<file path="config.mk">
export PLATFORM = asap7
export DESIGN_NAME = c2c_xlate_cam
export DESIGN_NICKNAME = d
export VERILOG_FILES = /design/src/rtl/c2c_pkg.sv /design/src/rtl/c2c_xlate_cam_cam.sv /design/src/rtl/c2c_xlate_cam.sv
export SDC_FILE = /design/constraint.sdc
export NUM_CORES = 1
export LEC_CHECK = 0
export ABC_AREA = 1
export BUFFER_PORTS_ARGS = -buffer_cell BUFx4_ASAP7_75t_R
export CAP_MARGIN = 10
export CORE_MARGIN = 1
export CORE_UTILIZATION = 39
export CORNER = TC
export CTS_CLUSTER_SIZE = 12
export DETAILED_ROUTE_END_ITERATION = 7
export GPL_TIMING_DRIVEN = 1
export MAX_ROUTING_LAYER = M5
export SLEW_MARGIN = 5
export SYNTH_ARGS = -nofsm -noshare
export SYNTH_HDL_FRONTEND = slang
export SYNTH_SLANG_ARGS = --single-unit
</file>
<file path="constraint.sdc">
# times in ps, capacitances in fF
create_clock -name clk -period 570 [get_ports clk]
set_clock_uncertainty 5 [all_clocks]
set_input_delay 85.5 -clock clk [delete_from_list [all_inputs] [get_ports clk]]
set_output_delay 85.5 -clock clk [all_outputs]
set_load 1 [all_outputs]
</file>
<file path="src/rtl/c2c_pkg.sv">
// Shared constants, command encodings and FSM states for the address-translation CAM.
package c2c_pkg;

  localparam int unsigned PAGE_W_DEF      = 4;
  localparam int unsigned PID_W_DEF       = 4;
  localparam int unsigned ENTRIES_DEF     = 8;
  localparam int unsigned STAGE_DEPTH_DEF = 32;
  localparam int unsigned DATA_W_DEF      = 2 * PAGE_W_DEF;
  localparam int unsigned CMD_W           = 3;

  localparam logic [CMD_W-1:0] CMD_NOP       = 3'b000;
  localparam logic [CMD_W-1:0] CMD_WRITE     = 3'b001;
  localparam logic [CMD_W-1:0] CMD_LOAD      = 3'b010;
  localparam logic [CMD_W-1:0] CMD_XLATE     = 3'b011;
  localparam logic [CMD_W-1:0] CMD_FLUSH_PID = 3'b100;
  localparam logic [CMD_W-1:0] CMD_FLUSH_ALL = 3'b101;

  typedef enum logic [2:0] {
    ST_IDLE  = 3'd0,
    ST_WRITE = 3'd1,
    ST_LOAD  = 3'd2,
    ST_XLATE = 3'd3,
    ST_FLUSH = 3'd4
  } state_e;

  // Index width that stays at least one bit for single-element arrays.
  function automatic int unsigned idx_w(input int unsigned n);
    return (n > 1) ? $clog2(n) : 1;
  endfunction

endpackage

</file>
<file path="src/rtl/c2c_xlate_cam_cam.sv">
// PID-tagged translation CAM: match/free search, victim pointer, write and flush ports.
module c2c_cam
  import c2c_pkg::*;
#(
  parameter int unsigned PAGE_W  = PAGE_W_DEF,
  parameter int unsigned PID_W   = PID_W_DEF,
  parameter int unsigned ENTRIES = ENTRIES_DEF
) (
  input  logic              clk,
  input  logic              rst,
  input  logic [PID_W-1:0]  key_pid_i,
  input  logic [PAGE_W-1:0] key_vpn_i,
  output logic              hit_c,
  output logic [PAGE_W-1:0] hit_ppn_c,
  input  logic              wr_en_i,
  input  logic [PAGE_W-1:0] wr_ppn_i,
  input  logic              flush_pid_i,
  input  logic              flush_all_i,
  input  logic [PID_W-1:0]  flush_tag_i
);

  localparam int unsigned IDX_W = idx_w(ENTRIES);

  logic [ENTRIES-1:0] valid_q;
  logic [PID_W-1:0]   pid_q [ENTRIES];
  logic [PAGE_W-1:0]  vpn_q [ENTRIES];
  logic [PAGE_W-1:0]  ppn_q [ENTRIES];
  logic [IDX_W-1:0]   victim_q;

  logic [ENTRIES-1:0] match_c;
  logic [IDX_W-1:0]   hit_idx_c;
  logic               free_c;
  logic [IDX_W-1:0]   free_idx_c;
  logic [IDX_W-1:0]   wr_idx_c;
  logic               use_victim_c;

  // At most one entry matches, so OR-ing the matching indices yields the hit index.
  always_comb begin
    match_c    = '0;
    hit_idx_c  = '0;
    hit_ppn_c  = '0;
    free_c     = 1'b0;
    free_idx_c = '0;
    for (int i = 0; i < ENTRIES; i++) begin
      match_c[i] = valid_q[i] && (pid_q[i] == key_pid_i) && (vpn_q[i] == key_vpn_i);
      if (match_c[i]) begin
        hit_idx_c = hit_idx_c | IDX_W'(i);
        hit_ppn_c = hit_ppn_c | ppn_q[i];
      end
    end
    for (int i = ENTRIES - 1; i >= 0; i--) begin
      if (!valid_q[i]) begin
        free_c     = 1'b1;
        free_idx_c = IDX_W'(i);
      end
    end
    hit_c = |match_c;
  end

  always_comb begin
    use_victim_c = 1'b0;
    if (hit_c) begin
      wr_idx_c = hit_idx_c;
    end else if (free_c) begin
      wr_idx_c = free_idx_c;
    end else begin
      wr_idx_c     = victim_q;
      use_victim_c = 1'b1;
    end
  end

  always_ff @(posedge clk) begin
    if (rst) begin
      valid_q  <= '0;
      victim_q <= '0;
    end else if (flush_all_i) begin
      valid_q  <= '0;
      victim_q <= '0;
    end else begin
      if (flush_pid_i) begin
        for (int i = 0; i < ENTRIES; i++) begin
          if (pid_q[i] == flush_tag_i) valid_q[i] <= 1'b0;
        end
      end
      if (wr_en_i) begin
        valid_q[wr_idx_c] <= 1'b1;
        if (use_victim_c) begin
          victim_q <= (victim_q == IDX_W'(ENTRIES - 1)) ? '0 : victim_q + IDX_W'(1);
        end
      end
    end
  end

  // Tag/payload storage needs no reset: entries are qualified by valid_q.
  always_ff @(posedge clk) begin
    if (wr_en_i) begin
      pid_q[wr_idx_c] <= key_pid_i;
      vpn_q[wr_idx_c] <= key_vpn_i;
      ppn_q[wr_idx_c] <= wr_ppn_i;
    end
  end

endmodule

</file>
<file path="src/rtl/c2c_xlate_cam.sv">
// Address-translation top: command FSM, staging buffer and registered translate outputs.
module c2c_xlate_cam
  import c2c_pkg::*;
#(
  parameter int unsigned PAGE_W      = PAGE_W_DEF,
  parameter int unsigned PID_W       = PID_W_DEF,
  parameter int unsigned ENTRIES     = ENTRIES_DEF,
  parameter int unsigned STAGE_DEPTH = STAGE_DEPTH_DEF
) (
  input  logic                  clk,
  input  logic                  rst,
  input  logic [CMD_W-1:0]      cmd,
  input  logic [2*PAGE_W-1:0]   datain,
  input  logic                  datavalid,
  input  logic [PID_W-1:0]      PID,
  output logic [2*PAGE_W-1:0]   dataout,
  output logic                  outvalid,
  output logic                  pagefault,
  output logic                  busy,
  output logic                  wd
);

  localparam int unsigned DATA_W = 2 * PAGE_W;
  localparam int unsigned WORD_W = PID_W + DATA_W;
  localparam int unsigned PTR_W  = $clog2(STAGE_DEPTH + 1);
  localparam int unsigned SIDX_W = idx_w(STAGE_DEPTH);

  logic [WORD_W-1:0] stage_mem [STAGE_DEPTH];

  state_e             state_q,     state_d;
  logic [PTR_W-1:0]   wptr_q,      wptr_d;
  logic [SIDX_W-1:0]  rptr_q,      rptr_d;
  logic               wd_q,        wd_d;
  logic [PID_W-1:0]   xpid_q,      xpid_d;
  logic [DATA_W-1:0]  xdata_q,     xdata_d;
  logic               fall_q,      fall_d;
  logic [DATA_W-1:0]  dataout_q,   dataout_d;
  logic               outvalid_q,  outvalid_d;
  logic               pagefault_q, pagefault_d;
  logic               busy_q,      busy_d;

  logic               stage_we_c;
  logic [WORD_W-1:0]  ld_word_c;
  logic [PID_W-1:0]   key_pid_c;
  logic [PAGE_W-1:0]  key_vpn_c;
  logic               cam_wr_c;
  logic               flush_pid_c;
  logic               flush_all_c;
  logic               hit_c;
  logic [PAGE_W-1:0]  hit_ppn_c;

  assign ld_word_c = stage_mem[rptr_q];

  c2c_cam #(
    .PAGE_W  (PAGE_W),
    .PID_W   (PID_W),
    .ENTRIES (ENTRIES)
  ) u_cam (
    .clk         (clk),
    .rst         (rst),
    .key_pid_i   (key_pid_c),
    .key_vpn_i   (key_vpn_c),
    .hit_c       (hit_c),
    .hit_ppn_c   (hit_ppn_c),
    .wr_en_i     (cam_wr_c),
    .wr_ppn_i    (ld_word_c[PAGE_W-1:0]),
    .flush_pid_i (flush_pid_c),
    .flush_all_i (flush_all_c),
    .flush_tag_i (xpid_q)
  );

  // Next-state and output decode; the CAM key follows the staging word during LOAD.
  always_comb begin
    state_d     = state_q;
    wptr_d      = wptr_q;
    rptr_d      = rptr_q;
    wd_d        = wd_q;
    xpid_d      = xpid_q;
    xdata_d     = xdata_q;
    fall_d      = fall_q;
    dataout_d   = dataout_q;
    outvalid_d  = 1'b0;
    pagefault_d = 1'b0;
    stage_we_c  = 1'b0;
    cam_wr_c    = 1'b0;
    flush_pid_c = 1'b0;
    flush_all_c = 1'b0;
    key_pid_c   = xpid_q;
    key_vpn_c   = xdata_q[DATA_W-1:PAGE_W];

    case (state_q)
      ST_IDLE: begin
        case (cmd)
          CMD_WRITE: begin
            state_d = ST_WRITE;
            wptr_d  = '0;
            wd_d    = 1'b0;
          end
          CMD_LOAD: begin
            if (wd_q) begin
              state_d = ST_LOAD;
              rptr_d  = '0;
            end
          end
          CMD_XLATE: begin
            state_d = ST_XLATE;
            xpid_d  = PID;
            xdata_d = datain;
          end
          CMD_FLUSH_PID: begin
            state_d = ST_FLUSH;
            xpid_d  = PID;
            fall_d  = 1'b0;
          end
          CMD_FLUSH_ALL: begin
            state_d = ST_FLUSH;
            fall_d  = 1'b1;
          end
          default: ;
        endcase
      end
      ST_WRITE: begin
        if (cmd == CMD_WRITE) begin
          if (datavalid) begin
            stage_we_c = 1'b1;
            wptr_d     = wptr_q + PTR_W'(1);
            if (wptr_q == PTR_W'(STAGE_DEPTH - 1)) begin
              state_d = ST_IDLE;
              wd_d    = 1'b1;
            end
          end
        end else begin
          state_d = ST_IDLE;
          wd_d    = (wptr_q != '0);
        end
      end
      ST_LOAD: begin
        key_pid_c = ld_word_c[WORD_W-1:DATA_W];
        key_vpn_c = ld_word_c[DATA_W-1:PAGE_W];
        cam_wr_c  = 1'b1;
        rptr_d    = rptr_q + SIDX_W'(1);
        if (PTR_W'(rptr_q) == wptr_q - PTR_W'(1)) begin
          state_d = ST_IDLE;
          wd_d    = 1'b0;
          wptr_d  = '0;
        end
      end
      ST_XLATE: begin
        state_d    = ST_IDLE;
        outvalid_d = 1'b1;
        if (hit_c) begin
          dataout_d = {hit_ppn_c, xdata_q[PAGE_W-1:0]};
        end else begin
          dataout_d   = '0;
          pagefault_d = 1'b1;
        end
      end
      ST_FLUSH: begin
        state_d = ST_IDLE;
        if (fall_q) flush_all_c = 1'b1;
        else        flush_pid_c = 1'b1;
      end
      default: state_d = ST_IDLE;
    endcase

    busy_d = (state_d != ST_IDLE);
  end

  always_ff @(posedge clk) begin
    if (rst) begin
      state_q     <= ST_IDLE;
      wptr_q      <= '0;
      rptr_q      <= '0;
      wd_q        <= 1'b0;
      xpid_q      <= '0;
      xdata_q     <= '0;
      fall_q      <= 1'b0;
      dataout_q   <= '0;
      outvalid_q  <= 1'b0;
      pagefault_q <= 1'b0;
      busy_q      <= 1'b0;
    end else begin
      state_q     <= state_d;
      wptr_q      <= wptr_d;
      rptr_q      <= rptr_d;
      wd_q        <= wd_d;
      xpid_q      <= xpid_d;
      xdata_q     <= xdata_d;
      fall_q      <= fall_d;
      dataout_q   <= dataout_d;
      outvalid_q  <= outvalid_d;
      pagefault_q <= pagefault_d;
      busy_q      <= busy_d;
    end
  end

  always_ff @(posedge clk) begin
    if (stage_we_c) stage_mem[SIDX_W'(wptr_q)] <= {PID, datain};
  end

  assign dataout   = dataout_q;
  assign outvalid  = outvalid_q;
  assign pagefault = pagefault_q;
  assign busy      = busy_q;
  assign wd        = wd_q;

endmodule

</file>
<file path="asap7_excerpts/config.mk">
# From asap7/config.mk (excerpt)
# The design's config.mk overrides what is set with ?=.
export DONT_USE_CELLS          = *x1p*_ASAP7* *xp*_ASAP7*
export DONT_USE_CELLS          += SDF* ICG*
export IO_PLACER_H             ?= M4
export IO_PLACER_V             ?= M5
export PLACE_DENSITY ?= 0.60
export MIN_ROUTING_LAYER       ?= M2
export MIN_CLK_ROUTING_LAYER   ?= M4
export MAX_ROUTING_LAYER       ?= M7
</file>
<file path="asap7_excerpts/tech.lef">
# From asap7/lef/asap7_tech_1x_201209.lef (excerpt)
LAYER M1
  TYPE ROUTING ;
  DIRECTION VERTICAL ;
  PITCH 0.036 ;
  WIDTH 0.018 ;
END M1
LAYER M2
  TYPE ROUTING ;
  DIRECTION HORIZONTAL ;
  WIDTH 0.018 ;
  PITCH 0.045 0.036 ;
END M2
LAYER M3
  TYPE ROUTING ;
  DIRECTION VERTICAL ;
  PITCH 0.036 ;
  WIDTH 0.018 ;
END M3
LAYER M4
  TYPE ROUTING ;
  DIRECTION HORIZONTAL ;
  PITCH 0.048 ;
  WIDTH 0.024 ;
END M4
LAYER M5
  TYPE ROUTING ;
  DIRECTION VERTICAL ;
  PITCH 0.048 ;
  WIDTH 0.024 ;
END M5
LAYER M6
  TYPE ROUTING ;
  DIRECTION HORIZONTAL ;
  PITCH 0.064 ;
  WIDTH 0.032 ;
END M6
LAYER M7
  TYPE ROUTING ;
  DIRECTION VERTICAL ;
  PITCH 0.064 ;
  WIDTH 0.032 ;
  TYPE ROUTING ;
  DIRECTION VERTICAL ;
END M7
# From asap7/lef/asap7sc7p5t_28_R_1x_220121a.lef (excerpt)
SITE asap7sc7p5t
  CLASS CORE ;
  SIZE 0.054 BY 0.270 ;
END asap7sc7p5t
</file>
<file path="asap7_excerpts/setRC.tcl">
# From asap7/setRC.tcl (excerpt)
# kohm/um and fF/um, for estimates until the routed wires are extracted.
set_layer_rc -layer M2 -resistance 4.62311E-02 -capacitance 1.84542E-01
set_layer_rc -layer M3 -resistance 3.63251E-02 -capacitance 1.53955E-01
set_layer_rc -layer M4 -resistance 2.03083E-02 -capacitance 1.89434E-01
set_layer_rc -layer M5 -resistance 1.93005E-02 -capacitance 1.71593E-01
set_layer_rc -layer M6 -resistance 1.18619E-02 -capacitance 1.76146E-01
set_layer_rc -layer M7 -resistance 1.25311E-02 -capacitance 1.47030E-01
set_wire_rc -signal -resistance 3.23151E-02 -capacitance 1.73323E-01
set_wire_rc -clock -resistance 5.13971E-02 -capacitance 1.44549E-01
</file>
<file path="asap7_excerpts/cells.lib">
/* Excerpt of the cell library that the flow read, with its values unchanged. Cells: for some kinds
   of gate, the type with the most instances after synthesis (run 1). It also covers part of the
   worst setup path after synthesis (run 1). Delay tables are given for some arcs of that path, cut
   to the rows and columns near its slews and loads. The other tables are samples, cut to their
   first index points. Units and nominal conditions, the same in each file, are given once.
   Everything else is left out. */
/* asap7/lib/NLDM/asap7sc7p5t_AO_RVT_TT_nldm_211120.lib.gz */
library (asap7sc7p5t_AO_RVT_TT_nldm_211120) {
  delay_model : table_lookup;
  capacitive_load_unit (1,ff);
  leakage_power_unit : "1pW";
  time_unit : "1ps";
  voltage_unit : "1V";
  nom_temperature : 25;
  nom_voltage : 0.7;
  operating_conditions (PVT_0P7V_25C) {
    process : 1;
    temperature : 25;
    voltage : 0.7;
  }
  lu_table_template (delay_template_7x7_x1) {
    variable_1 : input_net_transition;
    variable_2 : total_output_net_capacitance;
  }
  power_lut_template (power_template_7x7_x1) {
    variable_1 : input_transition_time;
    variable_2 : total_output_net_capacitance;
  }
  cell (AO21x1_ASAP7_75t_R) {
    area : 0.08748;
    leakage_power () {
      value : 121.333;
    }
    pin (Y) {
      direction : output;
      function : "(A1 * A2) + (B)";
      internal_power () {
        related_pin : "B";
        when : "(!A1 * !A2)";
        rise_power (power_template_7x7_x1) {
          index_1 ("5, 10, 20");
          index_2 ("0.72, 1.44, 2.88");
          values ( \
            "0.101072, 0.105126, 0.108445", \
            "0.096912, 0.100737, 0.104178", \
            "0.092836, 0.0960597, 0.100402" \
          );
        }
      }
    }
    pin (A1) {
      direction : input;
      capacitance : 0.556025;
      rise_capacitance : 0.556025;
      fall_capacitance : 0.547479;
    }
    pin (A2) {
      direction : input;
      capacitance : 0.57002;
      rise_capacitance : 0.57002;
      fall_capacitance : 0.56961;
    }
    pin (B) {
      direction : input;
      capacitance : 0.570737;
      rise_capacitance : 0.56451;
      fall_capacitance : 0.570737;
    }
  }
  cell (AOI21x1_ASAP7_75t_R) {
    area : 0.11664;
    pin (Y) {
      direction : output;
      function : "(!A1 * !B) + (!A2 * !B)";
      timing () {
        related_pin : "A2";
        timing_sense : negative_unate;
        timing_type : combinational;
        cell_rise (delay_template_7x7_x1) {
          index_1 ("5, 10, 20, 40");
          index_2 ("0.36, 0.72, 1.44");
          values ( \
            "8.81627, 10.2534, 13.0825", \
            "10.205, 11.6247, 14.4887", \
            "12.4691, 14.1163, 17.1697", \
            "15.6743, 17.6764, 21.3561" \
          );
        }
      }
    }
    pin (A1) {
      direction : input;
      capacitance : 1.11252;
      rise_capacitance : 1.09883;
      fall_capacitance : 1.11252;
    }
    pin (A2) {
      direction : input;
      capacitance : 0.963289;
      rise_capacitance : 0.963289;
      fall_capacitance : 0.962465;
    }
    pin (B) {
      direction : input;
      capacitance : 1.13437;
      rise_capacitance : 1.13437;
      fall_capacitance : 1.1324;
    }
  }
}
/* asap7/lib/NLDM/asap7sc7p5t_INVBUF_RVT_TT_nldm_220122.lib.gz */
library (asap7sc7p5t_INVBUF_RVT_TT_nldm_211120) {
  lu_table_template (delay_template_7x7_x1) {
    variable_1 : input_net_transition;
    variable_2 : total_output_net_capacitance;
  }
  cell (BUFx12f_ASAP7_75t_R) {
    area : 0.26244;
    pin (Y) {
      direction : output;
      function : "A";
      timing () {
        related_pin : "A";
        timing_sense : positive_unate;
        timing_type : combinational;
        cell_rise (delay_template_7x7_x1) {
          index_1 ("5, 10, 20, 40, 80");
          index_2 ("5.76, 11.52, 23.04");
          values ( \
            "15.1862, 17.7752, 22.2719", \
            "16.961, 19.547, 24.0485", \
            "20.194, 22.7676, 27.2723", \
            "25.062, 27.7024, 32.2982", \
            "31.7529, 34.5034, 39.1339" \
          );
        }
      }
    }
    pin (A) {
      direction : input;
      capacitance : 2.34288;
      rise_capacitance : 2.34288;
      fall_capacitance : 2.34141;
    }
  }
  cell (INVx1_ASAP7_75t_R) {
    area : 0.04374;
    leakage_power () {
      value : 51.1588;
    }
    pin (Y) {
      direction : output;
      function : "!A";
      timing () {
        related_pin : "A";
        timing_sense : negative_unate;
        timing_type : combinational;
        cell_rise (delay_template_7x7_x1) {
          index_1 ("10, 20, 40, 80");
          index_2 ("1.44, 2.88");
          values ( \
            "11.6159, 17.3129", \
            "15.2686, 21.1646", \
            "20.6986, 28.2361", \
            "28.1233, 38.7407" \
          );
        }
      }
    }
    pin (A) {
      direction : input;
      capacitance : 0.619928;
      rise_capacitance : 0.619928;
      fall_capacitance : 0.619647;
    }
  }
}
/* asap7/lib/NLDM/asap7sc7p5t_SEQ_RVT_TT_nldm_220123.lib */
library (asap7sc7p5t_SEQ_RVT_TT_nldm_220123) {
  lu_table_template (delay_template_7x7) {
    variable_1 : input_net_transition;
    variable_2 : total_output_net_capacitance;
  }
  power_lut_template (passive_power_template_7x1) {
    variable_1 : input_transition_time;
  }
  cell (DFFHQNx1_ASAP7_75t_R) {
    area : 0.2916;
    leakage_power () {
      value : 229.737;
    }
    pin (QN) {
      direction : output;
      function : "IQN";
      timing () {
        related_pin : "CLK";
        timing_sense : non_unate;
        timing_type : rising_edge;
        cell_rise (delay_template_7x7) {
          index_1 ("5, 10, 20");
          index_2 ("5.76, 11.52");
          values ( \
            "73.0025, 96.6372", \
            "74.7336, 98.3684", \
            "77.9935, 101.628" \
          );
        }
      }
    }
    pin (CLK) {
      direction : input;
      capacitance : 0.474736;
      rise_capacitance : 0.474467;
      fall_capacitance : 0.474736;
      internal_power () {
        when : "(!D * !QN)";
        fall_power (passive_power_template_7x1) {
          index_1 ("5, 10");
          values ( \
            "0.573837, 0.570405" \
          );
        }
      }
    }
    pin (D) {
      direction : input;
      capacitance : 0.558822;
      rise_capacitance : 0.558822;
      fall_capacitance : 0.555706;
    }
    ff (IQN,IQNN) {
      clocked_on : "CLK";
      next_state : "!D";
    }
  }
}
/* asap7/lib/NLDM/asap7sc7p5t_SIMPLE_RVT_TT_nldm_211120.lib.gz */
library (asap7sc7p5t_SIMPLE_RVT_TT_nldm_211120) {
  lu_table_template (delay_template_7x7_x1) {
    variable_1 : input_net_transition;
    variable_2 : total_output_net_capacitance;
  }
  cell (AND3x1_ASAP7_75t_R) {
    area : 0.08748;
    pin (Y) {
      direction : output;
      function : "(A * B * C)";
      timing () {
        related_pin : "A";
        timing_sense : positive_unate;
        timing_type : combinational;
        cell_rise (delay_template_7x7_x1) {
          index_1 ("20, 40, 80");
          index_2 ("0.72, 1.44");
          values ( \
            "26.0651, 29.7847", \
            "30.938, 34.7693", \
            "37.527, 41.366" \
          );
        }
      }
    }
    pin (A) {
      direction : input;
      capacitance : 0.589755;
      rise_capacitance : 0.589102;
      fall_capacitance : 0.589755;
    }
    pin (B) {
      direction : input;
      capacitance : 0.553015;
      rise_capacitance : 0.553015;
      fall_capacitance : 0.541101;
    }
    pin (C) {
      direction : input;
      capacitance : 0.55229;
      rise_capacitance : 0.55229;
      fall_capacitance : 0.539277;
    }
  }
  cell (NAND2x1_ASAP7_75t_R) {
    area : 0.08748;
    leakage_power () {
      value : 91.2355;
    }
    pin (Y) {
      direction : output;
      function : "(!A) + (!B)";
    }
    pin (A) {
      direction : input;
      capacitance : 0.990183;
      rise_capacitance : 0.990183;
      fall_capacitance : 0.953971;
    }
    pin (B) {
      direction : input;
      capacitance : 0.990331;
      rise_capacitance : 0.988843;
      fall_capacitance : 0.990331;
    }
  }
  cell (NOR2x1_ASAP7_75t_R) {
    area : 0.08748;
    leakage_power () {
      value : 82.0628;
    }
    pin (Y) {
      direction : output;
      function : "(!A * !B)";
      timing () {
        related_pin : "A";
        timing_sense : negative_unate;
        timing_type : combinational;
        cell_fall (delay_template_7x7_x1) {
          index_1 ("5, 10, 20, 40");
          index_2 ("0.72, 1.44");
          values ( \
            "8.83461, 11.2902", \
            "10.4794, 12.9493", \
            "13.661, 16.4268", \
            "18.1092, 21.9899" \
          );
        }
      }
    }
    pin (A) {
      direction : input;
      capacitance : 1.00136;
      rise_capacitance : 0.963743;
      fall_capacitance : 1.00136;
    }
    pin (B) {
      direction : input;
      capacitance : 1.01718;
      rise_capacitance : 1.01718;
      fall_capacitance : 1.01471;
    }
  }
}
</file>
# [After elaboration in Yosys (flattened, before gate mapping)]
# Memory sizes are Yosys's and may differ from the RTL's. A register that Yosys moved wholly into a read port is not among the register bits.
# Index checks and enable logic that the tools add are counted.
[totals] inputBits=18 word_cells=202 ff_bits=50 output_inout_bits=12 mem_count=4 mem_bits_rw=480
[op_classes] bitwise=9 muxes=91 reduce_logical=35 eq_ne=44 add_sub_neg=4 order_cmp=2
[memory_table] name="stage_mem" words=32 width=12 read_ports=1 rd_ports_with_merged_regs=1 write_ports=1 line_no="c2c_xlate_cam.sv:28" source="logic [WORD_W-1:0] stage_mem [STAGE_DEPTH];"
[memory_table] name="u_cam.pid_q" words=8 width=4 read_ports=8 rd_ports_with_merged_regs=0 write_ports=1 line_no="c2c_xlate_cam_cam.sv:25" source="logic [PID_W-1:0] pid_q [ENTRIES];"
[memory_table] name="u_cam.ppn_q" words=8 width=4 read_ports=8 rd_ports_with_merged_regs=0 write_ports=1 line_no="c2c_xlate_cam_cam.sv:27" source="logic [PAGE_W-1:0] ppn_q [ENTRIES];"
[memory_table] name="u_cam.vpn_q" words=8 width=4 read_ports=8 rd_ports_with_merged_regs=0 write_ports=1 line_no="c2c_xlate_cam_cam.sv:26" source="logic [PAGE_W-1:0] vpn_q [ENTRIES];"
[op_table] cell="4-bit equality test" n=24
[op_table] cell="3-bit 2-to-1 mux" n=20
[op_table] cell="4-bit 2-to-1 mux" n=10
[op_table] cell="8-bit 2-to-1 mux" n=5
[op_table] cell="1-bit 2-to-1 mux" n=39
[op_table] cell="4-bit OR" n=7
[op_table] cell="6-bit 2-to-1 mux" n=4
[op_table] cell="5-bit 2-to-1 mux" n=4
[op_table] cell="6-bit one-hot mux with 3 select lines" n=1
[op_table] cell="1-bit logical AND" n=17
[op_table] cell="3-bit by 2-bit equality test with 1-bit output (second input constant)" n=4
[op_table] cell="3-bit equality test (second input constant)" n=4
[op_table] cell="3-bit one-hot mux with 4 select lines" n=1
[op_table] cell="2-bit != test (second input constant)" n=5
[op_table] cell="5-bit one-hot mux with 2 select lines" n=1
[op_table] cell="5-bit AND reduction" n=2
[op_table] cell="3-bit one-hot mux with 3 select lines" n=1
[op_table] cell="8-bit OR" n=1
[op_table] cell="2-bit AND reduction" n=4
[op_table] cell="2-bit OR reduction" n=4
[op_table] cell="8-bit OR reduction" n=1
[op_table] cell="6-bit by 1-bit adder with 6-bit output (second input constant)" n=1
[op_table] cell="3-bit by 1-bit equality test with 1-bit output (second input constant)" n=2
[op_table] cell="5-bit by 6-bit equality test with 1-bit output" n=1
[op_table] cell="18 further kinds" n=22

# [Logic depth before layout (Yosys ltp)]
# Gate-level depths: netlist (run 1).
[logic_depth] depth_word=21 depth_mapped=24 ltp_nobuf=20

# [Modules after synthesis]
# Synthesis (run 1) repeated with hierarchy kept, for this count alone.
[hier_totals] cells_unflattened=3255 hier_area_um2=428.083
[by_module_without_submodules] mod="c2c_xlate_cam" cells_each=2389 instances=1 seq_area_each_um2=124.805 area_each_um2=300.815
[by_module_without_submodules] mod="c2c_cam" cells_each=866 instances=1 seq_area_each_um2=31.201 area_each_um2=127.269

# [Worst setup path after synthesis (run 1)]
# No wires, ideal clock.
[synth_path] path_type="register to register" from="register with a tool-made name" to="register u_cam.valid_q[0]" synth_period_minus_slack_ps=562.1 path_stages_with_launch=22 path_buffers=4 setup_ps=21.5 slack_ps=7.9 t_arrival_ps=535.6 required_time_ps=543.5 cell_sequence="DFFHQNx1 BUFx12f BUFx12f NOR2x1 AOI211x1 NOR2x1 OAI21x1 AND3x1 OAI21x1 BUFx3 XOR2x2 NOR2x1 NAND2x1 NOR2x2 INVx1 NAND2x1 NOR2x1 OAI21x1 NOR2x2 BUFx6f NAND2x1 AOI21x1"
[synth_lines] item="end signal, assigned" line_no="c2c_xlate_cam_cam.sv:74" source="valid_q <= '0;"
[synth_lines] item="end signal, assigned" line_no="c2c_xlate_cam_cam.sv:77" source="valid_q <= '0;"
[synth_lines] item="end signal, assigned by index" line_no="c2c_xlate_cam_cam.sv:82" source="if (pid_q[i] == flush_tag_i) valid_q[i] <= 1'b0;"
[synth_lines] item="end, declared" line_no="c2c_xlate_cam_cam.sv:24" source="logic [ENTRIES-1:0] valid_q;"

# [The excerpt's cells in the synthesized netlist (run 1)]
[synth_cell_usage] cell_type="DFFHQNx1" n=535 total_area_um2=156.006
[synth_cell_usage] cell_type="AO21x1" n=485 total_area_um2=42.428
[synth_cell_usage] cell_type="NOR2x1" n=459 total_area_um2=40.153
[synth_cell_usage] cell_type="INVx1" n=398 total_area_um2=17.409
[synth_cell_usage] cell_type="NAND2x1" n=313 total_area_um2=27.381
[synth_cell_usage] cell_type="AOI21x1" n=182 total_area_um2=21.228
[synth_cell_usage] cell_type="AND3x1" n=173 total_area_um2=15.134
[synth_cell_usage] cell_type="BUFx12f" n=25 total_area_um2=6.561
[synth_cell_usage] cell_type="other types (32)" n=1054 total_area_um2=123.653
[synth_cell_usage] cell_type="all cells" n=3624 total_area_um2=449.953

# [Slew, load and delay along the worst setup path after synthesis (run 1)]
# No wires, ideal clock.
[synth_launch] path_type="register to register" launch_clk_at_ps=0.0
[synth_arcs] cell_type="DFFHQNx1" arc="CLK -> QN" edges="rise -> rise" input_slew_ps=0.0 output_load_fF=5.88 cell_delay_ps=71.8 out_arrival_ps=71.8
[synth_arcs] cell_type="BUFx12f" arc="A -> Y" edges="rise -> rise" input_slew_ps=61.8 output_load_fF=15.70 cell_delay_ps=33.1 out_arrival_ps=104.8
[synth_arcs] cell_type="BUFx12f" arc="A -> Y" edges="rise -> rise" input_slew_ps=18.8 output_load_fF=10.95 cell_delay_ps=22.1 out_arrival_ps=127.0
[synth_arcs] cell_type="NOR2x1" arc="B -> Y" edges="rise -> fall" input_slew_ps=13.7 output_load_fF=0.88 cell_delay_ps=10.6 out_arrival_ps=137.6
[synth_arcs] cell_type="AOI211x1" arc="B -> Y" edges="fall -> rise" input_slew_ps=16.1 output_load_fF=0.96 cell_delay_ps=17.2 out_arrival_ps=154.8
[synth_arcs] cell_type="NOR2x1" arc="A -> Y" edges="rise -> fall" input_slew_ps=23.4 output_load_fF=1.10 cell_delay_ps=16.0 out_arrival_ps=170.7
[synth_arcs] cell_type="OAI21x1" arc="A1 -> Y" edges="fall -> rise" input_slew_ps=16.1 output_load_fF=1.55 cell_delay_ps=17.2 out_arrival_ps=187.9
[synth_arcs] cell_type="AND3x1" arc="A -> Y" edges="rise -> rise" input_slew_ps=22.4 output_load_fF=1.11 cell_delay_ps=28.7 out_arrival_ps=216.6
[synth_arcs] cell_type="OAI21x1" arc="A1 -> Y" edges="rise -> fall" input_slew_ps=16.4 output_load_fF=0.63 cell_delay_ps=9.6 out_arrival_ps=226.2
[synth_arcs] cell_type="BUFx3" arc="A -> Y" edges="fall -> fall" input_slew_ps=12.8 output_load_fF=9.76 cell_delay_ps=29.9 out_arrival_ps=256.1
[synth_arcs] cell_type="XOR2x2" arc="A -> Y" edges="fall -> rise" input_slew_ps=26.2 output_load_fF=0.96 cell_delay_ps=37.4 out_arrival_ps=293.5
[synth_arcs] cell_type="NOR2x1" arc="A -> Y" edges="rise -> fall" input_slew_ps=10.9 output_load_fF=0.95 cell_delay_ps=11.6 out_arrival_ps=305.1
[synth_arcs] cell_type="NAND2x1" arc="A -> Y" edges="fall -> rise" input_slew_ps=12.5 output_load_fF=1.86 cell_delay_ps=17.7 out_arrival_ps=322.8
[synth_arcs] cell_type="NOR2x2" arc="A -> Y" edges="rise -> fall" input_slew_ps=23.6 output_load_fF=7.11 cell_delay_ps=24.7 out_arrival_ps=347.5
[synth_arcs] cell_type="INVx1" arc="A -> Y" edges="fall -> rise" input_slew_ps=31.4 output_load_fF=1.98 cell_delay_ps=20.9 out_arrival_ps=368.4
[synth_arcs] cell_type="NAND2x1" arc="B -> Y" edges="rise -> fall" input_slew_ps=25.1 output_load_fF=2.02 cell_delay_ps=16.1 out_arrival_ps=384.5
[synth_arcs] cell_type="NOR2x1" arc="B -> Y" edges="fall -> rise" input_slew_ps=19.6 output_load_fF=1.80 cell_delay_ps=17.2 out_arrival_ps=401.7
[synth_arcs] cell_type="OAI21x1" arc="B -> Y" edges="rise -> fall" input_slew_ps=22.2 output_load_fF=7.86 cell_delay_ps=34.3 out_arrival_ps=436.0
[synth_arcs] cell_type="NOR2x2" arc="B -> Y" edges="fall -> rise" input_slew_ps=53.8 output_load_fF=10.16 cell_delay_ps=40.8 out_arrival_ps=476.9
[synth_arcs] cell_type="BUFx6f" arc="A -> Y" edges="rise -> rise" input_slew_ps=55.8 output_load_fF=12.32 cell_delay_ps=34.8 out_arrival_ps=511.7
[synth_arcs] cell_type="NAND2x1" arc="B -> Y" edges="rise -> fall" input_slew_ps=23.4 output_load_fF=0.96 cell_delay_ps=11.7 out_arrival_ps=523.4
[synth_arcs] cell_type="AOI21x1" arc="A2 -> Y" edges="fall -> rise" input_slew_ps=15.2 output_load_fF=0.56 cell_delay_ps=12.2 out_arrival_ps=535.6
[synth_capture] t_arrival_ps=535.6 required_time_ps=543.5 slack_ps=7.9

==> impl_metrics.py, run 1 <==
metrics = {
    "run_status": {
        "status": "finished, violations left",
        "violations": "setup timing",
    },
    "worst_setup_path": {
        "cp-start-kind": "flop",
        "cp.arrival_ps": 700,
        "cp-end-kind": "flop",
        "cp_data_required_time_ps": 656,
        "path_class": "flop to flop",
        "rrSetupSlack_ps": -43,
        "crit_fanout": 13,
    },
    "finish": {
        "instances_no_fill": 4107,
        "fillers": 5672,
        "final_common_cell": "DFFHQNx1",
        "area_delta_synth_final_pct": 9.685,
        "mostFrequentLayoutCells": "DFFHQNx1, AO21x1, NOR2x1",
        "utilization": 0.4312,
        "num-nets-final": 3791,
        "antenna_cells": 0,
        "drive_above_1_share": 0.2024,
    },
    "global_routing": {
        "grt_pass1_vias": 27060,
        "track_usage": 0.1292,
        "grt_pass1_wl_mm": 16.12,
        "grt_max_degree": 43,
        "grt_overflow": 0,
    },
    "sta": {
        "slew_viol_final": 0,
        "period_needed_ps": 613.4,
        "setup_slack_ps": -43.39,
        "fin_tns_setup_ps": -4154,
        "max_freq_ghz": 1.630,
        "slew_headroom": 0.2816,
        "tightest_slew_ps": 229.9,
        "holdWs_ps": 21.74,
        "hold_viol_final": 0,
        "setup_viol": 111,
        "finalCritPeriodShare": 1.076,
        "rsz0062_at_grt": "yes",
    },
    "synthesis": {
        "netlist_area_um2": 450.0,
        "synth_area_per_cell_um2": 0.1242,
        "yosysWarnings": 1,
        "synthDistinctLibCells": 40,
        "synthCells": 3624,
        "seq_area_frac_synth": 0.3467,
        "synth_fp_nets": 3642,
        "ys_ff_latch": 535,
    },
    "floorplanning": {
        "die-width_um": 35.97,
        "rows": 125,
        "core_um2": 1145,
        "die_h_um": 35.97,
        "dieArea_um2": 1294,
        "design.portCount": 30,
        "initial_core_util": 0.3931,
    },
    "clock_tree": {
        "cts_tree": "done",
        "cts_buffers": 50,
        "clk_latency_ps": 105,
        "clockBufferDepth": 3,
        "path_clk_slew_ps": 13,
        "ctsRootBufferMaster": "BUFx8",
        "cts_max_level": 2,
        "cts.sinks": 535,
    },
    "detailed_routing": {
        "initialDrtViolationCount": 559,
        "wl_per_cell_um": 2.659,
        "vias_per_cell": 7.470,
        "drc": 0,
        "vias": 30680,
        "wirelength_mm": 10.92,
        "first_pass_iters": 6,
        "antenna_left": 0,
    },
    "power_and_ir_drop": {
        "max-vdd-ir-drop_mv": 3.059,
        "p_leak_nw": 523.7,
        "p_total_mw": 2.804,
        "p_per_area_nw_per_um2": 5681,
    },
    "hold_path": {
        "hold_class": "input port to flop",
    },
    "place": {
        "dp.cells": 3970,
        "dp_hpwl_mm": 7.453,
        "port_buffers": 29,
        "routabilityCongestion": 0.6392,
    },
    "run": {
        "drv_cap": 0,
    },
}
-- state kept, by name (all words and copies together), names as in the netlist, named ones only --
| signal | flops |
|---|---|
| stage_mem | 384 |
| u_cam.ppn_q | 32 |
| rptr_q | 5 |
| u_cam.pid_q | 32 |
| state_q | 3 |
| u_cam.vpn_q | 32 |
| busy | 1 |
| fall_q | 1 |
| xdata_q | 8 |
| pagefault | 1 |
| u_cam.victim_q | 3 |
| dataout | 8 |
| wd | 1 |
| outvalid | 1 |
| wptr_q | 6 |
| xpid_q | 4 |
| u_cam.valid_q | 8 |
-- timing repair --
action,in CTS,in global routing
hold buffers,1,0
setup buffers,27,24
gates cloned,9,3
setup endpoints to repair,111,111
gates resized for setup,61,39
endpoints found under the hold margin,4,0
pin swaps,16,35
-- cell type report --
type                       count  area, um2  share of cell area
tap                          313      9.127             0.01849
timing repair inverter         1     0.1021           0.0002068
timing repair buffer         370      42.95             0.08703
inverter                     405      17.96             0.03640
multi-input combinational   2410      249.2              0.5050
sequential                   535      156.1              0.3162
clock buffer                  73      18.09             0.03666
-- power by group --
part | internal [mW] | leakage, nW | switching (mW) | total [mW]
sequential | 1.18 | 116 | 0.0250 | 1.20
combinational | 0.217 | 380 | 0.288 | 0.505
clock | 0.652 | 27.8 | 0.442 | 1.09
-- cell families (layout without fill, tap and decap cells) --
logic type / Yosys count / in the layout / synth area share
AOI/OAI and AO/OA: 1114 / 1114 / 0.2571
xor gates and xnor gates: 82 / 82 / 0.02933
buffers and inverters: 679 / 849 / 0.1020
DFF: 535 / 535 / 0.3467
and+or+nand+nor: 1214 / 1214 / 0.2649
-- through the flow --
step / area [um2] / worst slack (ps)
6_report: 493.5 / -43.39
2_1_floorplan: 450.0 / 7.888
3_5_place_dp: 464.3 / -54.23
5_1_grt: 493.5 / -61.79
4_1_cts: 488.8 / -30.97
3_3_place_gp: 464.3 / -53.71
-- worst paths after layout --
| kind | from | endpoint | depth (start not counted) |
|---|---|---|---|
| worst max-delay path | flop | u_cam.ppn_q[7][0] | 24 |
| worst min-delay path | rst | dataout[0] | 3 |
| worst max register to register | flop | u_cam.ppn_q[7][0] | 24 |
| worst min register to register | xdata_q[0] | dataout[0] | 2 |
-- synthesized netlist by cell type (all sizes together) --
cell,n,share of area
NAND2,318,0.062
AO32,4,0.0010
OA211,21,0.0054
XNOR2,2,0.00071
AND3,173,0.034
AO221,1,0.00032
DFFHQN,535,0.35
OR2,8,0.0016
AND2,55,0.011
INV,405,0.040
OR3,25,0.0049
OR5,1,0.00026
AO21,485,0.094
OAI21,276,0.072
AND5,2,0.00052
NOR3,21,0.0089
AOI21,182,0.047
AOI211,16,0.0062
NOR2,468,0.092
AND4,3,0.00068
NAND3,132,0.047
OR4,8,0.0018
AOI22,11,0.0036
AOI221,3,0.0014
OA21,115,0.026
BUF,274,0.062
XOR2,80,0.029
-- per-layer routing --
metal | routed length (um) | GRT usage | part of all wire
M2 | 4576 | 0.2415 | 0.42
M3 | 5477 | 0.2100 | 0.50
M4 | 706 | 0.01516 | 0.065
M5 | 162 | 0.01234 | 0.015
M6 | 0 | - | 0
M7 | 0 | - | 0
-- worst max-delay path: stages, from the launching register on --
cell and delay, ps:
DFFHQNx3 70, BUFx6f 28, BUFx6f 21, INVx5 12, BUFx6f 20, BUFx4f 20, NAND2x1 11, NAND3x1 16
AOI21x1 15, AOI21x1 21, NAND2x1 16, AOI21x1 24, BUFx6f 28, BUFx6f 21, XOR2x1 21, AOI21x1 13
NAND3x1 20, NOR2x1 26, NOR2x1 24, NAND2x1 16, AOI21x1 38, NOR2x2 35, BUFx12f 29, NAND3x1 19
NAND2x1 13
No activity file was read; power rests on OpenSTA's default activity.
==> inputs of run 2 (changes only) <==
==> constraint.sdc (replaced) <==
# times in ps, capacitances in fF
create_clock -name clk -period 570 [get_ports clk]
set_clock_uncertainty 5 [all_clocks]
set_input_delay 57 -clock clk [delete_from_list [all_inputs] [get_ports clk]]
set_output_delay 57 -clock clk [all_outputs]
set_load 1 [all_outputs]
==> impl_metrics.py, run 2 (synthesis gave the netlist of run 1 again) <==
metrics = {
    "worst_setup_path": {
        "cp_data_required_time_ps": 651,
        "cp-end-kind": "flop",
        "cpPeakStageDelay_ps": 84,
        "slowest_stage": "DFFHQNx3",
        "cp.arrival_ps": 712,
        "path_class": "flop to flop",
        "cp-start-kind": "flop",
        "crit_family": "buffers and inverters",
        "path_buf_inv": 10,
        "crit_fanout": 11,
        "reg2reg_depth": 26,
        "crit_cells": 26,
        "crit_top_cell": "OAI21x1",
    },
    "sta": {
        "finalCritPeriodShare": 1.106,
        "slew_headroom": 0.2872,
        "tightest_slew_ps": 228.1,
        "fin_tns_setup_ps": -5727,
        "setup_slack_ps": -60.45,
        "period_needed_ps": 630.4,
        "hold_viol_final": 0,
        "max_freq_ghz": 1.586,
        "rsz0062_at_grt": "yes",
        "slew_viol_final": 0,
        "setup_viol": 111,
        "holdWs_ps": 9.811,
    },
    "finish": {
        "fillers": 5596,
        "regMostFlops": "stage_mem",
        "utilization": 0.4433,
        "largest_reg_flops": 384,
        "mostFrequentLayoutCells": "DFFHQNx1, AO21x1, NOR2x1",
        "num-nets-final": 3838,
        "final_common_cell": "DFFHQNx1",
        "drive_above_1_share": 0.2285,
        "area_delta_synth_final_pct": 12.75,
        "antenna_cells": 0,
    },
    "power_and_ir_drop": {
        "p_per_area_nw_per_um2": 5553,
        "max-vdd-ir-drop_mv": 2.873,
        "p_leak_nw": 547.3,
        "p_total_mw": 2.817,
    },
    "floorplanning": {
        "die-width_um": 35.97,
        "core_um2": 1145,
        "die_h_um": 35.97,
        "design.portCount": 30,
        "initial_core_util": 0.3931,
        "dieArea_um2": 1294,
        "rows": 125,
    },
    "place": {
        "dp_hpwl_mm": 7.510,
        "routabilityCongestion": 0.6486,
        "port_buffers": 29,
        "post-place-ws_ps": -59.47,
    },
    "detailed_routing": {
        "vias_per_cell": 7.579,
        "initialDrtViolationCount": 437,
        "drc": 0,
        "vias": 31570,
        "antenna_left": 0,
        "wl_per_cell_um": 2.719,
        "first_pass_iters": 4,
        "wirelength_mm": 11.33,
    },
    "clock_tree": {
        "ctsRootBufferMaster": "BUFx8",
        "cts_max_level": 2,
        "cts_tree": "done",
        "cts_buffers": 50,
        "clockBufferDepth": 3,
        "cts.sinks": 535,
        "path_clk_slew_ps": 12,
        "clk_latency_ps": 107,
    },
    "hold_path": {
        "min_delay_path_depth": 2,
        "hold_class": "input port to flop",
    },
    "global_routing": {
        "grt_pass1_wl_mm": 16.40,
        "track_usage": 0.1319,
        "grt_max_degree": 57,
        "grt_pass1_vias": 27520,
        "grt_overflow": 0,
    },
    "run_status": {
        "status": "finished, violations left",
        "violations": "setup timing",
    },
    "run": {
        "drv_cap": 0,
    },
}
-- run 2: where the power goes --
part / internal [mW] / total, mW / switching [mW]
registers: 1.18 / 1.20 / 0.0253
logic: 0.229 / 0.533 / 0.304
clock network: 0.625 / 1.08 / 0.454
-- run 2: layer usage --
| metal | global-route usage | routed length [um] | vias up |
|---|---|---|---|
| M7 | - | 0 | - |
| M6 | - | 0 | 0 |
| M5 | 0.01687 | 233 | 0 |
| M4 | 0.01542 | 747 | 165 |
| M3 | 0.2149 | 5712 | 1320 |
| M2 | 0.2421 | 4631 | 17950 |
| M1 | - | - | 12130 |
-- run 2: stage by stage --
step,area (um2),cells
after global routing,507.3,4165
after detailed placement,463.3,3958
after CTS,494.4,4102
after floorplan,450.0,3624
after global placement,463.3,3958
final,507.3,4165
-- run 2: path summary, 6_finish.rpt --
kind	startpoint	slack (ps)	end
setup / recovery	flop	-60	u_cam.ppn_q[6][2]
hold / removal	datain[7]	10	stage_mem[11][7]
setup reg to reg	flop	-60	u_cam.ppn_q[6][2]
hold reg to reg	u_cam.ppn_q[1][3]	58	u_cam.ppn_q[1][3]
-- run 2: timing repair --
item                                    CTS  global route
hold endpoints to repair                 13             0
resized for setup                       110            99
hold buffers                              5             0
endpoints found under the setup margin  111           111
pin swaps                                22            48
gates cloned                             15            11
setup buffers                            40            56
-- run 2: layout make-up --
| type | count | area, um2 | area share |
|---|---|---|---|
| clock inverters | 4 | 0.7436 | 0.001466 |
| multi-input cells | 2410 | 254.9 | 0.5024 |
| repair inverters | 1 | 0.1458 | 0.0002874 |
| clock buffers | 80 | 17.50 | 0.03449 |
| well taps | 313 | 9.127 | 0.01799 |
| inverters | 405 | 18.05 | 0.03558 |
| repair buffers | 417 | 50.83 | 0.1002 |
| flip-flops and latches | 535 | 156.1 | 0.3076 |
==> inputs of run 3 (changes only) <==
PLACE_DENSITY = 0.58   (was default)
==> impl_metrics.py, run 3 (synthesis gave the netlist of run 1 again) <==
metrics = {
    "run_status": {
        "status": "finished, violations left",
        "violations": "setup timing",
    },
    "detailed_routing": {
        "vias_per_cell": 7.414,
        "drc": 0,
        "vias": 30910,
        "wirelength_mm": 11.09,
        "first_pass_iters": 4,
        "antenna_left": 0,
        "wl_per_cell_um": 2.661,
        "initialDrtViolationCount": 461,
    },
    "worst_setup_path": {
        "cp.arrival_ps": 716,
        "crit_fanout": 11,
        "path_class": "flop to flop",
        "cp_cell_sequence": "INVx6, BUFx12f, BUFx12f, OAI21x1, AOI21x1, NOR2x1, OAI21x1, INVx1, OAI21x1, OAI21x1, BUFx6f, BUFx3, NOR2x2, NOR2x1, NAND3x1, NOR3x2, BUFx6f, NOR2x2, NAND2x1, OAI21x1, NOR2x2, BUFx12f, NAND3x1, NAND2x1",
        "slowest_stage": "DFFHQNx3",
        "cp-end-kind": "flop",
        "cp_data_required_time_ps": 652,
        "cpPeakStageDelay_ps": 91,
        "path_buf_inv": 8,
        "crit_top_cell": "OAI21x1",
        "crit_family": "buffers and inverters",
        "cp-start-kind": "flop",
    },
    "sta": {
        "slew_headroom": 0.2859,
        "hold_viol_final": 0,
        "tightest_slew_ps": 228.5,
        "period_needed_ps": 633.7,
        "holdWs_ps": 9.840,
        "slew_viol_final": 0,
        "setup_viol": 111,
        "setup_slack_ps": -63.68,
        "max_freq_ghz": 1.578,
        "rsz0062_at_grt": "yes",
        "finalCritPeriodShare": 1.112,
    },
    "finish": {
        "drive_above_1_share": 0.2204,
        "instances_no_fill": 4169,
        "final_common_cell": "DFFHQNx1",
        "fin_area_um2": 502.8,
        "largest_reg_flops": 384,
        "antenna_cells": 0,
        "num-nets-final": 3838,
        "mostFrequentLayoutCells": "DFFHQNx1, AO21x1, NOR2x1",
        "area_delta_synth_final_pct": 11.74,
        "regMostFlops": "stage_mem",
    },
    "place": {
        "post-place-ws_ps": -48.41,
        "routabilityCongestion": 0.6458,
        "dp.cells": 3982,
        "port_buffers": 29,
        "place_area_um2": 465.8,
        "dp_hpwl_mm": 7.440,
    },
    "global_routing": {
        "grt_max_degree": 57,
        "track_usage": 0.1296,
        "grt_pass1_vias": 27020,
        "grt_pass1_wl_mm": 16.12,
        "grt_overflow": 0,
    },
    "clock_tree": {
        "cts_buffers": 50,
        "cts_tree": "done",
        "clk_latency_ps": 110,
        "cts_max_level": 2,
        "cts.sinks": 535,
        "clockBufferDepth": 3,
        "ctsRootBufferMaster": "BUFx8",
        "path_clk_slew_ps": 13,
    },
    "floorplanning": {
        "die_h_um": 35.97,
        "rows": 125,
        "design.portCount": 30,
        "core_um2": 1145,
        "dieArea_um2": 1294,
        "initial_core_util": 0.3931,
        "die-width_um": 35.97,
    },
    "power_and_ir_drop": {
        "p_leak_nw": 539.3,
        "max-vdd-ir-drop_mv": 2.841,
        "p_per_area_nw_per_um2": 5662,
    },
    "hold_path": {
        "hold_class": "input port to flop",
    },
    "run": {
        "drv_cap": 0,
    },
}
[run 3: changes by cell type in the layout (fill, tap and decap cells not counted), moves of 6 or more]
cell / before / now
BUFx3: 215 / 222
BUFx10: 8 / 2
NAND3x1: 92 / 115
BUFx2: 36 / 45
NAND2x2: 23 / 14
NAND2x1: 295 / 304
NAND3x2: 40 / 17
BUFx6f: 107 / 120
BUFx12f: 35 / 25
[run 3: final timing paths]
| kind | startpoint | endpoint | slack [ps] | depth (start not counted) |
|---|---|---|---|---|
| max | flop | u_cam.vpn_q[2][3] | -64 | 24 |
| min | datain[1] | stage_mem[8][1] | 10 | 2 |
| max reg2reg | flop | u_cam.vpn_q[2][3] | -64 | 24 |
| min reg2reg | u_cam.ppn_q[1][1] | u_cam.ppn_q[1][1] | 59 | 3 |
[run 3: metrics by stage]
stage	power [mW]	TNS [ps]	utilization
6_report	2.847	-5895	0.4393
5_1_grt	2.914	-8095	0.4393
4_1_cts	2.840	-5284	0.4322
3_5_place_dp	1.713	-4692	0.4070
3_3_place_gp	1.712	-4381	0.4070
2_1_floorplan	1.628	0	-
[run 3: worst register-to-register path, stage delays in order (launching register included)]
cell and delay [ps]:
DFFHQNx3 91, INVx6 29, BUFx12f 30, BUFx12f 23, OAI21x1 11, AOI21x1 17
NOR2x1 17, OAI21x1 26, INVx1 16, OAI21x1 16, OAI21x1 13, BUFx6f 28
BUFx3 30, NOR2x2 10, NOR2x1 13, NAND3x1 25, NOR3x2 27, BUFx6f 25
NOR2x2 11, NAND2x1 11, OAI21x1 24, NOR2x2 36, BUFx12f 31, NAND3x1 38
NAND2x1 13
[run 3: layer usage]
| layer | GRT usage | up-vias | routed length, um |
|---|---|---|---|
| M7 | - | - | 0 |
| M6 | - | 0 | 0 |
| M5 | 0.01638 | 0 | 206 |
| M4 | 0.01081 | 136 | 584 |
| M3 | 0.2150 | 1144 | 5711 |
| M2 | 0.2377 | 17470 | 4590 |
| M1 | - | 12160 | - |
[run 3: cell type report]
class	instances	area, um2
Fill cell	5670	641.8
Clock inverter	3	1.254
Sequential cell	535	156.1
Clock buffer	85	18.23
Tap cell	313	9.127
Multi-Input combinational cell	2410	251.2
Inverter	405	17.96
Timing Repair Buffer	418	48.89
[run 3: what timing repair did]
item,in CTS,in global routing
hold endpoints to repair,40,0
hold buffers,11,0
endpoints found under the setup margin,111,111
resized for setup,80,62
pin swaps,18,32
gates cloned,9,6
setup buffers,37,37
[run 3: where the power goes]
part	internal (mW)	switching, mW
combinational	0.226	0.297
clock	0.655	0.466
sequential	1.18	0.0252
